`config.mk`:
```
export PLATFORM = asap7
export DESIGN_NAME = uart_rx
export DESIGN_NICKNAME = d
export VERILOG_FILES = /design/src/rtl/uart_pkg.sv /design/src/rtl/uart_rx_sampler.sv /design/src/rtl/uart_rx.sv
export SDC_FILE = /design/constraint.sdc
export NUM_CORES = 1
export LEC_CHECK = 0
export BUFFER_PORTS_ARGS = -buffer_cell BUFx2_ASAP7_75t_R
export CORE_UTILIZATION = 35
export CORNER = BC
export DETAILED_ROUTE_END_ITERATION = 12
export SLEW_MARGIN = 20
export SYNTH_ARGS = -nofsm -noshare
export SYNTH_HDL_FRONTEND = slang
export SYNTH_SLANG_ARGS = --single-unit
```
`constraint.sdc`:
```
# times in ps, capacitances in fF
create_clock -name clk -period 270 [get_ports clk]
set_input_delay 13.5 -clock clk [delete_from_list [all_inputs] [get_ports clk]]
set_output_delay 13.5 -clock clk [all_outputs]
set_load 10 [all_outputs]
```
`src/rtl/uart_pkg.sv`:
```
// Shared UART definitions: receiver FSM states, parity encodings and the
// parity helper used by both the transmitter and the receiver.
package uart_pkg;

  typedef enum logic [2:0] {
    IDLE,
    START,
    DATA,
    PARITY,
    STOP
  } uart_state_t;

  localparam logic PAR_EVEN = 1'b0;
  localparam logic PAR_ODD  = 1'b1;

  // Parity bit for up to 32 data bits; callers zero-extend narrower words.
  function automatic logic parity_bit(input logic [31:0] data, input logic par_typ);
    return (^data) ^ par_typ;
  endfunction

endpackage

```
`src/rtl/uart_rx_sampler.sv`:
```
// RX line synchronizer, per-bit edge counter and bit sampler.
// UART_RX_MAJORITY_VOTE_EN selects a 3-sample majority vote taken one cycle later.
module uart_rx_sampler
  import uart_pkg::*;
#(
  parameter int PRESCALE = 8
) (
  input  logic clk,
  input  logic reset,
  input  logic rx_in,
  input  logic active,
  output logic rx_s,
  output logic sample_valid,
  output logic sample_bit,
  output logic bit_end
);

  localparam int CW = $clog2(PRESCALE);
  localparam logic [CW-1:0] SP   = CW'(PRESCALE / 2);
  localparam logic [CW-1:0] LAST = CW'(PRESCALE - 1);

  logic          sync1;
  logic          sync2;
  logic [CW-1:0] edge_cnt;

  always_ff @(posedge clk) begin
    if (reset) begin
      sync1 <= 1'b1;
      sync2 <= 1'b1;
    end else begin
      sync1 <= rx_in;
      sync2 <= sync1;
    end
  end

  assign rx_s = sync2;

  // The counter runs only while a frame is in progress, so it reads 1 on the
  // first cycle after start detection and 0 whenever the receiver is idle.
  always_ff @(posedge clk) begin
    if (reset || !active) begin
      edge_cnt <= '0;
    end else if (edge_cnt == LAST) begin
      edge_cnt <= '0;
    end else begin
      edge_cnt <= edge_cnt + 1'b1;
    end
  end

  assign bit_end = (edge_cnt == LAST);

`ifdef UART_RX_MAJORITY_VOTE_EN
  localparam logic [CW-1:0] SP_LATE = CW'(PRESCALE / 2 + 1);

  logic [1:0] hist;

  always_ff @(posedge clk) begin
    if (reset) begin
      hist <= 2'b11;
    end else begin
      hist <= {hist[0], rx_s};
    end
  end

  // hist[1] holds rx_s at SP-1 and hist[0] at SP when edge_cnt reaches SP+1.
  assign sample_valid = (edge_cnt == SP_LATE);
  assign sample_bit   = (hist[1] & hist[0]) | (hist[1] & rx_s) | (hist[0] & rx_s);
`else
  assign sample_valid = (edge_cnt == SP);
  assign sample_bit   = rx_s;
`endif

endmodule

```
`src/rtl/uart_rx.sv`:
```
// UART receiver: start detection, LSB-first deframing, optional parity and
// stop checking. Build option: UART_RX_MAJORITY_VOTE_EN (3-sample majority).
module uart_rx
  import uart_pkg::*;
#(
  parameter int PRESCALE   = 8,
  parameter int DATA_WIDTH = 8
) (
  input  logic                  clk,
  input  logic                  reset,
  input  logic                  RX_IN,
  input  logic                  PAR_EN,
  input  logic                  PAR_TYP,
  output logic [DATA_WIDTH-1:0] P_DATA,
  output logic                  DATA_VALID,
  output logic                  PAR_ERR,
  output logic                  STP_ERR,
  output logic                  Busy
);

  localparam int BW = (DATA_WIDTH > 1) ? $clog2(DATA_WIDTH) : 1;
  localparam logic [BW-1:0] LAST_BIT = BW'(DATA_WIDTH - 1);

  uart_state_t           state_q;
  uart_state_t           state_d;
  logic                  rx_s;
  logic                  sample_valid;
  logic                  sample_bit;
  logic                  bit_end;
  logic [BW-1:0]         bit_cnt;
  logic [DATA_WIDTH-1:0] shift_q;
  logic                  par_en_q;
  logic                  par_typ_q;
  logic                  bad_q;
  logic                  stop_done_q;
  logic [31:0]           data_ext;
  logic                  par_exp;
  logic                  dv_d;
  logic                  pe_d;
  logic                  se_d;

  uart_rx_sampler #(
    .PRESCALE(PRESCALE)
  ) u_sampler (
    .clk         (clk),
    .reset       (reset),
    .rx_in       (RX_IN),
    .active      (state_d != IDLE),
    .rx_s        (rx_s),
    .sample_valid(sample_valid),
    .sample_bit  (sample_bit),
    .bit_end     (bit_end)
  );

  always_comb begin
    data_ext                 = '0;
    data_ext[DATA_WIDTH-1:0] = shift_q;
    par_exp                  = parity_bit(data_ext, par_typ_q);
  end

  // DATA_VALID, PAR_ERR and STP_ERR are single-cycle registered pulses with no
  // back-pressure; P_DATA is only meaningful in the DATA_VALID cycle and holds after.
  always_comb begin
    state_d = state_q;
    dv_d    = 1'b0;
    pe_d    = 1'b0;
    se_d    = 1'b0;
    case (state_q)
      IDLE: begin
        if (!rx_s) state_d = START;
      end
      START: begin
        if (sample_valid && sample_bit) state_d = IDLE;
        else if (bit_end)               state_d = DATA;
      end
      DATA: begin
        if (bit_end && (bit_cnt == LAST_BIT)) state_d = par_en_q ? PARITY : STOP;
      end
      PARITY: begin
        if (sample_valid && (sample_bit != par_exp)) pe_d = 1'b1;
        if (bit_end) state_d = STOP;
      end
      STOP: begin
        // Hold one extra cycle so Busy covers the cycle in which the pulse shows.
        if (stop_done_q) begin
          state_d = IDLE;
        end else if (sample_valid) begin
          if (!sample_bit) se_d = 1'b1;
          else if (!bad_q) dv_d = 1'b1;
        end
      end
      default: state_d = IDLE;
    endcase
  end

  always_ff @(posedge clk) begin
    if (reset) begin
      state_q     <= IDLE;
      bit_cnt     <= '0;
      shift_q     <= '0;
      par_en_q    <= 1'b0;
      par_typ_q   <= 1'b0;
      bad_q       <= 1'b0;
      stop_done_q <= 1'b0;
      P_DATA      <= '0;
      DATA_VALID  <= 1'b0;
      PAR_ERR     <= 1'b0;
      STP_ERR     <= 1'b0;
    end else begin
      state_q     <= state_d;
      DATA_VALID  <= dv_d;
      PAR_ERR     <= pe_d;
      STP_ERR     <= se_d;
      stop_done_q <= (state_q == STOP) && sample_valid;
      if (dv_d) P_DATA <= shift_q;
      if (pe_d) bad_q <= 1'b1;
      if (state_q == IDLE) begin
        bit_cnt <= '0;
        bad_q   <= 1'b0;
        if (!rx_s) begin
          par_en_q  <= PAR_EN;
          par_typ_q <= PAR_TYP;
        end
      end
      if (state_q == DATA) begin
        if (sample_valid) shift_q <= {sample_bit, shift_q[DATA_WIDTH-1:1]};
        if (bit_end)      bit_cnt <= bit_cnt + 1'b1;
      end
    end
  end

  assign Busy = (state_q != IDLE);

endmodule

```
==> results.yml, run 1 <==
routing:
  dr_total_vias: 1390
  wl_per_cell_um: 1.285
  drtIter0Drc: 24
  ant_nets: 0
  vias_per_cell: 5.582
  drt-total-wl_um: 320
  drc: 0
  first_pass_iters: 3
timing:
  fin_worst_skew_ps: 3.901
  timing.final.crit_share: 0.7353
  worst_pin_slew_ps: 109.0
  hold_viol_final: 0
  rsz0062_at_grt: "no"
  slew_headroom: 0.6593
  finalSetupTns_ps: 0
  fin_ws_ps: 71.48
  fmax_ghz: 5.037
  finalSetupViolations: 0
  fin_crit_ps: 198.5
  report.final.slew_viol_count: 0
logic_synthesis:
  synth_cells: 168
  synth_area_um2: 22.53
  ys_seq_elements: 34
  ys_types: 28
  ys_seq_area_frac: 0.4401
  synth_fp_nets: 173
  avgSynthCellArea_um2: 0.1341
  yosysWarnings: 1
floorplan:
  initial_core_util: 0.3600
  die_h_um: 10.02
  dieArea_um2: 100.4
  design.core.area_um2: 62.58
  row_count: 29
  die_width_um: 10.02
  num_io_pins: 17
placed_design:
  place_congestion: 0.4836
  place_area_um2: 24.38
  place_hpwl_um: 226.5
  dp_slack_ps: 69.99
  io_buffers: 16
cts:
  cts.clk_slew.worst_paths_ps: 24
  clk_latency_ps: 39
  cts_root_buf: "BUFx2"
  cts_setup_buffers: 0
  tritoncts: "done"
  clock_path_buffers: 2
  cts_sinks: 34
  numCtsBuffers: 5
  cts_max_level: 2
min_path:
  hp-class: "in2reg"
  hold_start: "PAR_TYP"
  worstHoldPathCells: 3
  holdPathEnd: "par_typ_q"
final_layout:
  layout_commonest_cell: "DFFHQNx1"
  area_growth_pct: 14.50
  layout-drive-gt1-share: 0.3822
  final_cell_mix: "DFFHQNx1 (34), INVx1 (31), BUFx2 (28), NAND2x1 (21), OA211x2 (19)"
  fill_cells: 328
  final_area_um2: 25.79
  num_antenna_cells: 0
  fin_nets: 195
global_route:
  grt_pass1_vias: 1276
  m4_usage: 0.02122
  gr-usage-all-layers: 0.04298
  grt_busiest_layer: "M2"
  grt_use_m3: 0.07260
  m2_usage: 0.1009
  grt_max_degree: 27
  grt-ovfl-total: 0
  grt_pass1_wl_um: 542
critical_path:
  crit_buf_inv: 0
  cpLargestDelayFamily: "simple AND/OR/NAND/NOR gates"
  path_cells: "NAND2x2 -> OR2x2 -> OR4x1 -> NAND2x1 -> OA211x2"
  cp-start-kind: "flop"
  reg2reg_slack_ps: 71
  timing.rr.start: "u_sampler.edge_cnt[0]"
  arrival_ps: 229
  worst-path-stages: 5
  timing.setup.critical_path_class: "reg2reg"
  cpMaxStageDelayCell: "OR4x1"
  slowest_delay_ps: 62
  reg2reg_to: "shift_q[5]"
  cp-end-kind: "flop"
  crit_required_ps: 300
  r2r_cells: 5
  crit_fanout: 16
outcome:
  outcome: "finished, final reports clean"
power_and_ir_drop:
  p_leak_uw: 0.01638
  max-vdd-ir-drop_uv: 2431
  p_per_area_nw_per_um2: 13770
run:
  max_cap_viol_count: 0
==> how the worst max path moves through the flow <==
stage / start / end / slack (ps)
after floorplan: state_q[1] / P_DATA[1] / 87
after global placement: state_q[1] / P_DATA[4] / 72
after detailed placement: u_sampler.edge_cnt[0] / shift_q[0] / 70
after CTS: u_sampler.edge_cnt[0] / shift_q[5] / 72
after global routing: u_sampler.edge_cnt[0] / shift_q[5] / 62
final: u_sampler.edge_cnt[0] / shift_q[5] / 71
==> what timing repair did <==
action | 4_1_cts | 5_1_grt
endpoints found under the hold margin | 7 | 0
setup endpoints to repair | 0 | 0
hold buffers | 7 | 0
gates resized for setup | 0 | 0
==> cell families after synthesis <==
logic type / share of synthesized area
AO/OA/AOI/OAI: 0.1521
XOR/XNOR: 0.07184
buffers and inverters: 0.1049
flip-flops: 0.4401
AND/OR/NAND/NOR: 0.2311
==> cells in the mapped netlist (all sizes together) <==
cell type / instances / area (um^2)
AND3: 6 / 0.5249
NOR2: 1 / 0.08748
OR4: 4 / 0.4228
NAND2: 22 / 1.983
AND2: 5 / 0.4374
OR2: 3 / 0.2624
AND4: 5 / 0.5249
XNOR2: 8 / 1.298
AOI21: 4 / 0.4666
OAI21: 1 / 0.1166
DFFHQN: 34 / 9.914
OR3: 7 / 0.6415
XOR2: 2 / 0.3208
AO21: 2 / 0.1750
OA21: 1 / 0.1021
OA211: 19 / 2.216
NOR3: 2 / 0.3208
AO32: 3 / 0.3499
BUF: 8 / 1.006
INV: 31 / 1.356
==> per-layer routing <==
layer,part of all wire,routed length [um],vias to the layer above
M4,0.097,31,14
M3,0.43,137,51
M5,0.028,9,0
M2,0.44,142,731
M1,-,-,594
M6,0,0,0
M7,0,0,-
==> power breakdown <==
part           total [uW]  internal, uW  switching (uW)
clock                 143          76.8            66.6
sequential            193           190            2.46
combinational        18.9          9.68            9.17
==> per-stage QoR <==
step                  util  std cells  total power [uW]  hold slack (ps)
floorplan                -        168             216.0            18.05
global placement    0.3896        234             217.5            29.73
detailed placement  0.3896        234             217.4            29.60
CTS                 0.4122        249             357.9            4.157
global route        0.4122        249             365.5            2.633
finish              0.4122        249             355.1            5.082
==> worst register-to-register path, stage delays in order (launching register included) <==
cell      delay [ps]
DFFHQNx1          60
NAND2x2            9
OR2x2             19
OR4x1             62
NAND2x1           19
OA211x2           21
==> flip-flops by register name, indices dropped and copies added (netlist names) <==
signal and flops:
P_DATA 8, shift_q 8, bit_cnt 3, state_q 3, u_sampler.edge_cnt 3, DATA_VALID 1, PAR_ERR 1, STP_ERR 1
bad_q 1, par_en_q 1, par_typ_q 1, stop_done_q 1, u_sampler.rx_s 1, u_sampler.sync1 1
==> layout make-up <==
cell class | count | area, um^2 | area share
inverter | 31 | 1.356 | 0.05257
tap | 58 | 1.691 | 0.06557
clock inverter | 1 | 0.07290 | 0.002826
timing repair buffer | 23 | 1.677 | 0.06501
clock buffer | 7 | 0.8311 | 0.03222
sequential | 34 | 9.914 | 0.3844
multi-input combinational | 95 | 10.25 | 0.3974
Power figures use the tool's default switching activity.
==> run 2: changes to the inputs <==
Clock period 270 ps to 200 ps, I/O delays scaled along.
==> results.yml, run 2 (synthesized netlist as in run 1, its figures left out) <==
timing:
  timing.final.crit_share: 0.9222
  fin_worst_skew_ps: 3.394
  worst_pin_slew_ps: 53.54
  rsz0062_at_grt: "no"
  fmax_ghz: 5.422
  hold_viol_final: 0
  finalSetupViolations: 0
  report.final.slew_viol_count: 0
  finalSetupTns_ps: 0
  fin_crit_ps: 184.4
  slew_headroom: 0.8327
final_layout:
  layout_commonest_cell: "DFFHQNx1"
  layout-drive-gt1-share: 0.4070
  final_cell_mix: "DFFHQNx1 (34), INVx1 (31), BUFx2 (30), NAND2x1 (21), OA211x2 (19)"
  top_regs: "P_DATA x8, shift_q x8"
  fill_cells: 304
  area_growth_pct: 17.02
  fin_nets: 203
  utilization: 0.4212
  num_antenna_cells: 0
cts:
  cts.clk_slew.worst_paths_ps: 24
  clock_path_buffers: 2
  tritoncts: "done"
  cts_resized: 0
  clk_latency_ps: 38
  numCtsBuffers: 5
  cts_root_buf: "BUFx2"
  cts_max_level: 2
  cts_sinks: 34
routing:
  first_pass_iters: 4
  wl_per_cell_um: 1.265
  drt-total-wl_um: 325
  drc: 0
  vias_per_cell: 5.506
  ant_nets: 0
  dr_total_vias: 1415
  drtIter0Drc: 14
run:
  max_cap_viol_count: 0
floorplan:
  row_count: 29
  dieArea_um2: 100.4
  die_h_um: 10.02
  initial_core_util: 0.3600
  num_io_pins: 17
  design.core.area_um2: 62.58
  die_width_um: 10.02
power_and_ir_drop:
  max-vdd-ir-drop_uv: 2690
  switching_share: 0.2234
  p_int_uw: 358.2
  p_per_area_nw_per_um2: 17500
  pwr-share-comb: 0.065
  p_leak_uw: 0.01712
  switchingPower_uw: 103.0
  p_clk_frac: 0.374
  seq_power_share: 0.561
critical_path:
  crit_required_ps: 190
  arrival_ps: 174
  cp-end-kind: "output port"
  crit_fanout: 8
  cp-start-kind: "flop"
  timing.setup.critical_path_class: "reg2out"
placed_design:
  io_buffers: 16
  place_congestion: 0.5191
  place_hpwl_um: 232.5
global_route:
  grt-ovfl-total: 0
  grt_pass1_wl_um: 547
  grt_pass1_vias: 1248
  grt_max_degree: 22
  gr-usage-all-layers: 0.04285
min_path:
  hp-class: "in2reg"
outcome:
  outcome: "finished, final reports clean"
==> run 2: cell types whose count changed in the layout (fill, tap and decap cells not counted), sizes merged <==
cell and change:
BUF +9, INV -1
==> run 2: repair_timing <==
action	in CTS	in global routing
setup buffers	0	0
hold buffers	8	0
hold endpoints to repair	7	0
==> run 2: worst paths after layout <==
path	cells past startpoint	from	endpoint	slack (ps)
worst max register to register	5	u_sampler.edge_cnt[1]	P_DATA[3]	17
worst max-delay path	4	state_q[2]	Busy	16
worst min-delay path	3	PAR_EN	par_en_q	2
worst min register to register	1	u_sampler.sync1	u_sampler.rx_s	32
==> run 2: layer usage <==
metal / routed length (um) / up-vias / global-route usage / share of wire
M3: 135 / 51 / 0.07134 / 0.42
M5: 10 / 0 / 0.02043 / 0.031
M7: 0 / - / 0 / 0
M6: 0 / 0 / 0 / 0
M1: - / 611 / - / -
M2: 151 / 741 / 0.1006 / 0.46
M4: 27 / 12 / 0.02000 / 0.083
==> run 2: power groups by stage <==
stage / clock (uW) / combinational [uW] / sequential, uW
6_report: 172 / 30.0 / 259
5_1_grt: 181 / 31.4 / 259
4_1_cts: 175 / 30.2 / 259
3_5_place_dp: 0 / 26.7 / 270
3_3_place_gp: 0 / 26.9 / 270
2_1_floorplan: 0 / 22.0 / 270
==> run 2: area by class of cell <==
| cell class | count | area [um^2] | share of cell area |
|---|---|---|---|
| multi-input combinational | 95 | 10.25 | 0.3888 |
| sequential | 34 | 9.914 | 0.3761 |
| timing repair buffer | 31 | 2.362 | 0.08960 |
| tap | 58 | 1.691 | 0.06416 |
| inverter | 31 | 1.356 | 0.05144 |
| clock buffer | 8 | 0.7873 | 0.02987 |
==> run 2: worst max-delay path: stages, from the launching register on <==
cell and delay (ps):
DFFHQNx1 56, AND3x1 26, BUFx3 18, INVx1 9
BUFx2 26
==> run 2: stage by stage <==
step / total power (uW) / std cells / hold slack [ps] / cell area (um^2) / worst slack, ps
2_1_floorplan: 291.6 / 168 / 14.55 / 22.53 / 16.65
3_3_place_gp: 296.4 / 241 / 26.08 / 24.99 / 16.64
3_5_place_dp: 296.2 / 241 / 26.26 / 24.99 / 16.67
4_1_cts: 464.6 / 257 / 0.8214 / 26.36 / 14.99
5_1_grt: 471.6 / 257 / 0.07401 / 26.36 / 9.993
6_report: 461.3 / 257 / 1.993 / 26.36 / 15.57
==> run 3: changes to the inputs <==
Settings changed: GPL_ROUTABILITY_DRIVEN set to 0, SETUP_SLACK_MARGIN set to 40.0.
==> results.yml, run 3 (synthesized netlist as in run 1, its figures left out) <==
critical_path:
  slowest_delay_ps: 46
  cpLargestDelayFamily: "simple AND/OR/NAND/NOR gates"
  crit_fanout: 4
  crit_required_ps: 231
  cp-end-kind: "flop"
  cpMaxStageDelayCell: "DFFHQNx1"
  arrival_ps: 200
  timing.setup.critical_path_class: "reg2reg"
  crit_buf_inv: 2
  cp-start-kind: "flop"
  path_cells: "BUFx3 -> BUFx4f -> AND4x2 -> AO32x1 -> OR4x2 -> AND4x1"
timing:
  rsz0062_at_grt: "yes"
  slew_headroom: 0.6583
  fin_crit_ps: 169.6
  finalSetupTns_ps: 0
  report.final.slew_viol_count: 0
  worst_pin_slew_ps: 109.3
  hold_viol_final: 0
  fin_worst_skew_ps: 3.440
  finalSetupViolations: 0
  timing.final.crit_share: 0.8480
  fmax_ghz: 5.896
routing:
  dr_total_vias: 1539
  ant_nets: 0
  drc: 0
  dr_wl_m4_um: 37
  first_pass_iters: 3
  vias_per_cell: 5.516
  drt-total-wl_um: 378
  drtIter0Drc: 28
  dr_wl_m3_um: 172
  wl_m2_um: 159
  wl_per_cell_um: 1.355
final_layout:
  layout_commonest_cell: "BUFx2"
  fin_nets: 225
  num_antenna_cells: 0
  top_regs: "P_DATA x8, shift_q x8"
  layout-drive-gt1-share: 0.5158
  area_growth_pct: 27.51
  instances_no_fill: 279
  multi_input_area_um2: 10.44
  fill_cells: 324
  register_area_um2: 9.987
  final_cell_mix: "BUFx2 (30), DFFHQNx1 (29), INVx1 (28), BUFx3 (22), NAND2x1 (20)"
min_path:
  hp-class: "in2reg"
placed_design:
  place_inst: 239
  place_hpwl_um: 236
  io_buffers: 16
cts:
  tritoncts: "done"
  cts_max_level: 2
  numCtsBuffers: 5
  cts_sinks: 34
  clk_latency_ps: 39
  cts.clk_slew.worst_paths_ps: 26
  cts_root_buf: "BUFx2"
  clock_path_buffers: 2
power_and_ir_drop:
  p_leak_uw: 0.02108
  max-vdd-ir-drop_uv: 4184
  p_per_area_nw_per_um2: 15290
floorplan:
  design.core.area_um2: 62.58
  initial_core_util: 0.3600
  num_io_pins: 17
  die_width_um: 10.02
  dieArea_um2: 100.4
  die_h_um: 10.02
  row_count: 29
run:
  max_cap_viol_count: 0
outcome:
  outcome: "finished, final reports clean"
global_route:
  gr-usage-all-layers: 0.04743
  grt_pass1_wl_um: 618
  grt_pass1_vias: 1392
  grt_max_degree: 27
  grt-ovfl-total: 0
run 3: cell count changes in the layout (fill, tap and decap cells not counted), moves of 2 or more:
| cell | delta |
|---|---|
| BUFx3 | +15 |
| BUFx6f | +5 |
| DFFHQNx1 | -5 |
| DFFHQNx2 | +5 |
| INVx1 | -3 |
| INVx2 | +3 |
| INVx3 | +2 |
run 3: worst paths after layout:
check	slack [ps]	depth (start not counted)	endpoint	from
setup / recovery	30	6	u_sampler.edge_cnt[2]	state_q[0]
setup reg to reg	30	6	u_sampler.edge_cnt[2]	state_q[0]
hold / removal	0.8	4	bit_cnt[1]	reset
hold reg to reg	31	1	u_sampler.rx_s	u_sampler.sync1
run 3: per-stage QoR:
step	area, um^2	hold slack, ps	util	power (uW)	worst slack (ps)
6_report	28.72	0.8037	0.4590	439.2	30.41
5_1_grt	28.72	0.7507	0.4590	450.2	25.87
4_1_cts	27.61	0.09077	0.4413	437.3	31.35
3_5_place_dp	24.86	26.19	0.3973	295.3	16.25
3_3_place_gp	24.86	26.12	0.3973	295.3	17.45
2_1_floorplan	22.57	14.55	-	291.7	24.08
run 3: what timing repair did:
action	CTS	global route
setup endpoints to repair	27	28
hold buffers	7	2
setup buffers	14	8
gates resized for setup	13	5
pin swaps	9	8
endpoints found under the hold margin	7	2
gates cloned	0	1
run 3: per-layer routing:
layer | vias to the layer above | GRT usage | part of all wire
M1 | 654 | - | -
M2 | 798 | 0.1148 | 0.42
M3 | 77 | 0.08422 | 0.46
M4 | 10 | 0.01837 | 0.098
M5 | 0 | 0.01532 | 0.021
M6 | 0 | 0 | 0
M7 | - | 0 | 0
run 3: where the power goes:
group / internal, uW / switching, uW
registers: 257 / 2.11
clock network: 43.9 / 99.2
logic: 20.4 / 16.2
total: 322 / 118
run 3: final cells by class:
cell class,instances,area share
Timing Repair Buffer,53,0.1599
Inverter,31,0.04873
Multi-Input combinational cell,95,0.3635
Tap cell,58,0.05888
Sequential cell,34,0.3477
Clock buffer,5,0.01269
Clock inverter,3,0.008629
run 3: tightest hold or removal path, delay by kind of cell:
| family | cells | cell delay [ps] |
|---|---|---|
| buffers and inverters | 3 | 31 |
| and+or+nand+nor | 1 | 12 |
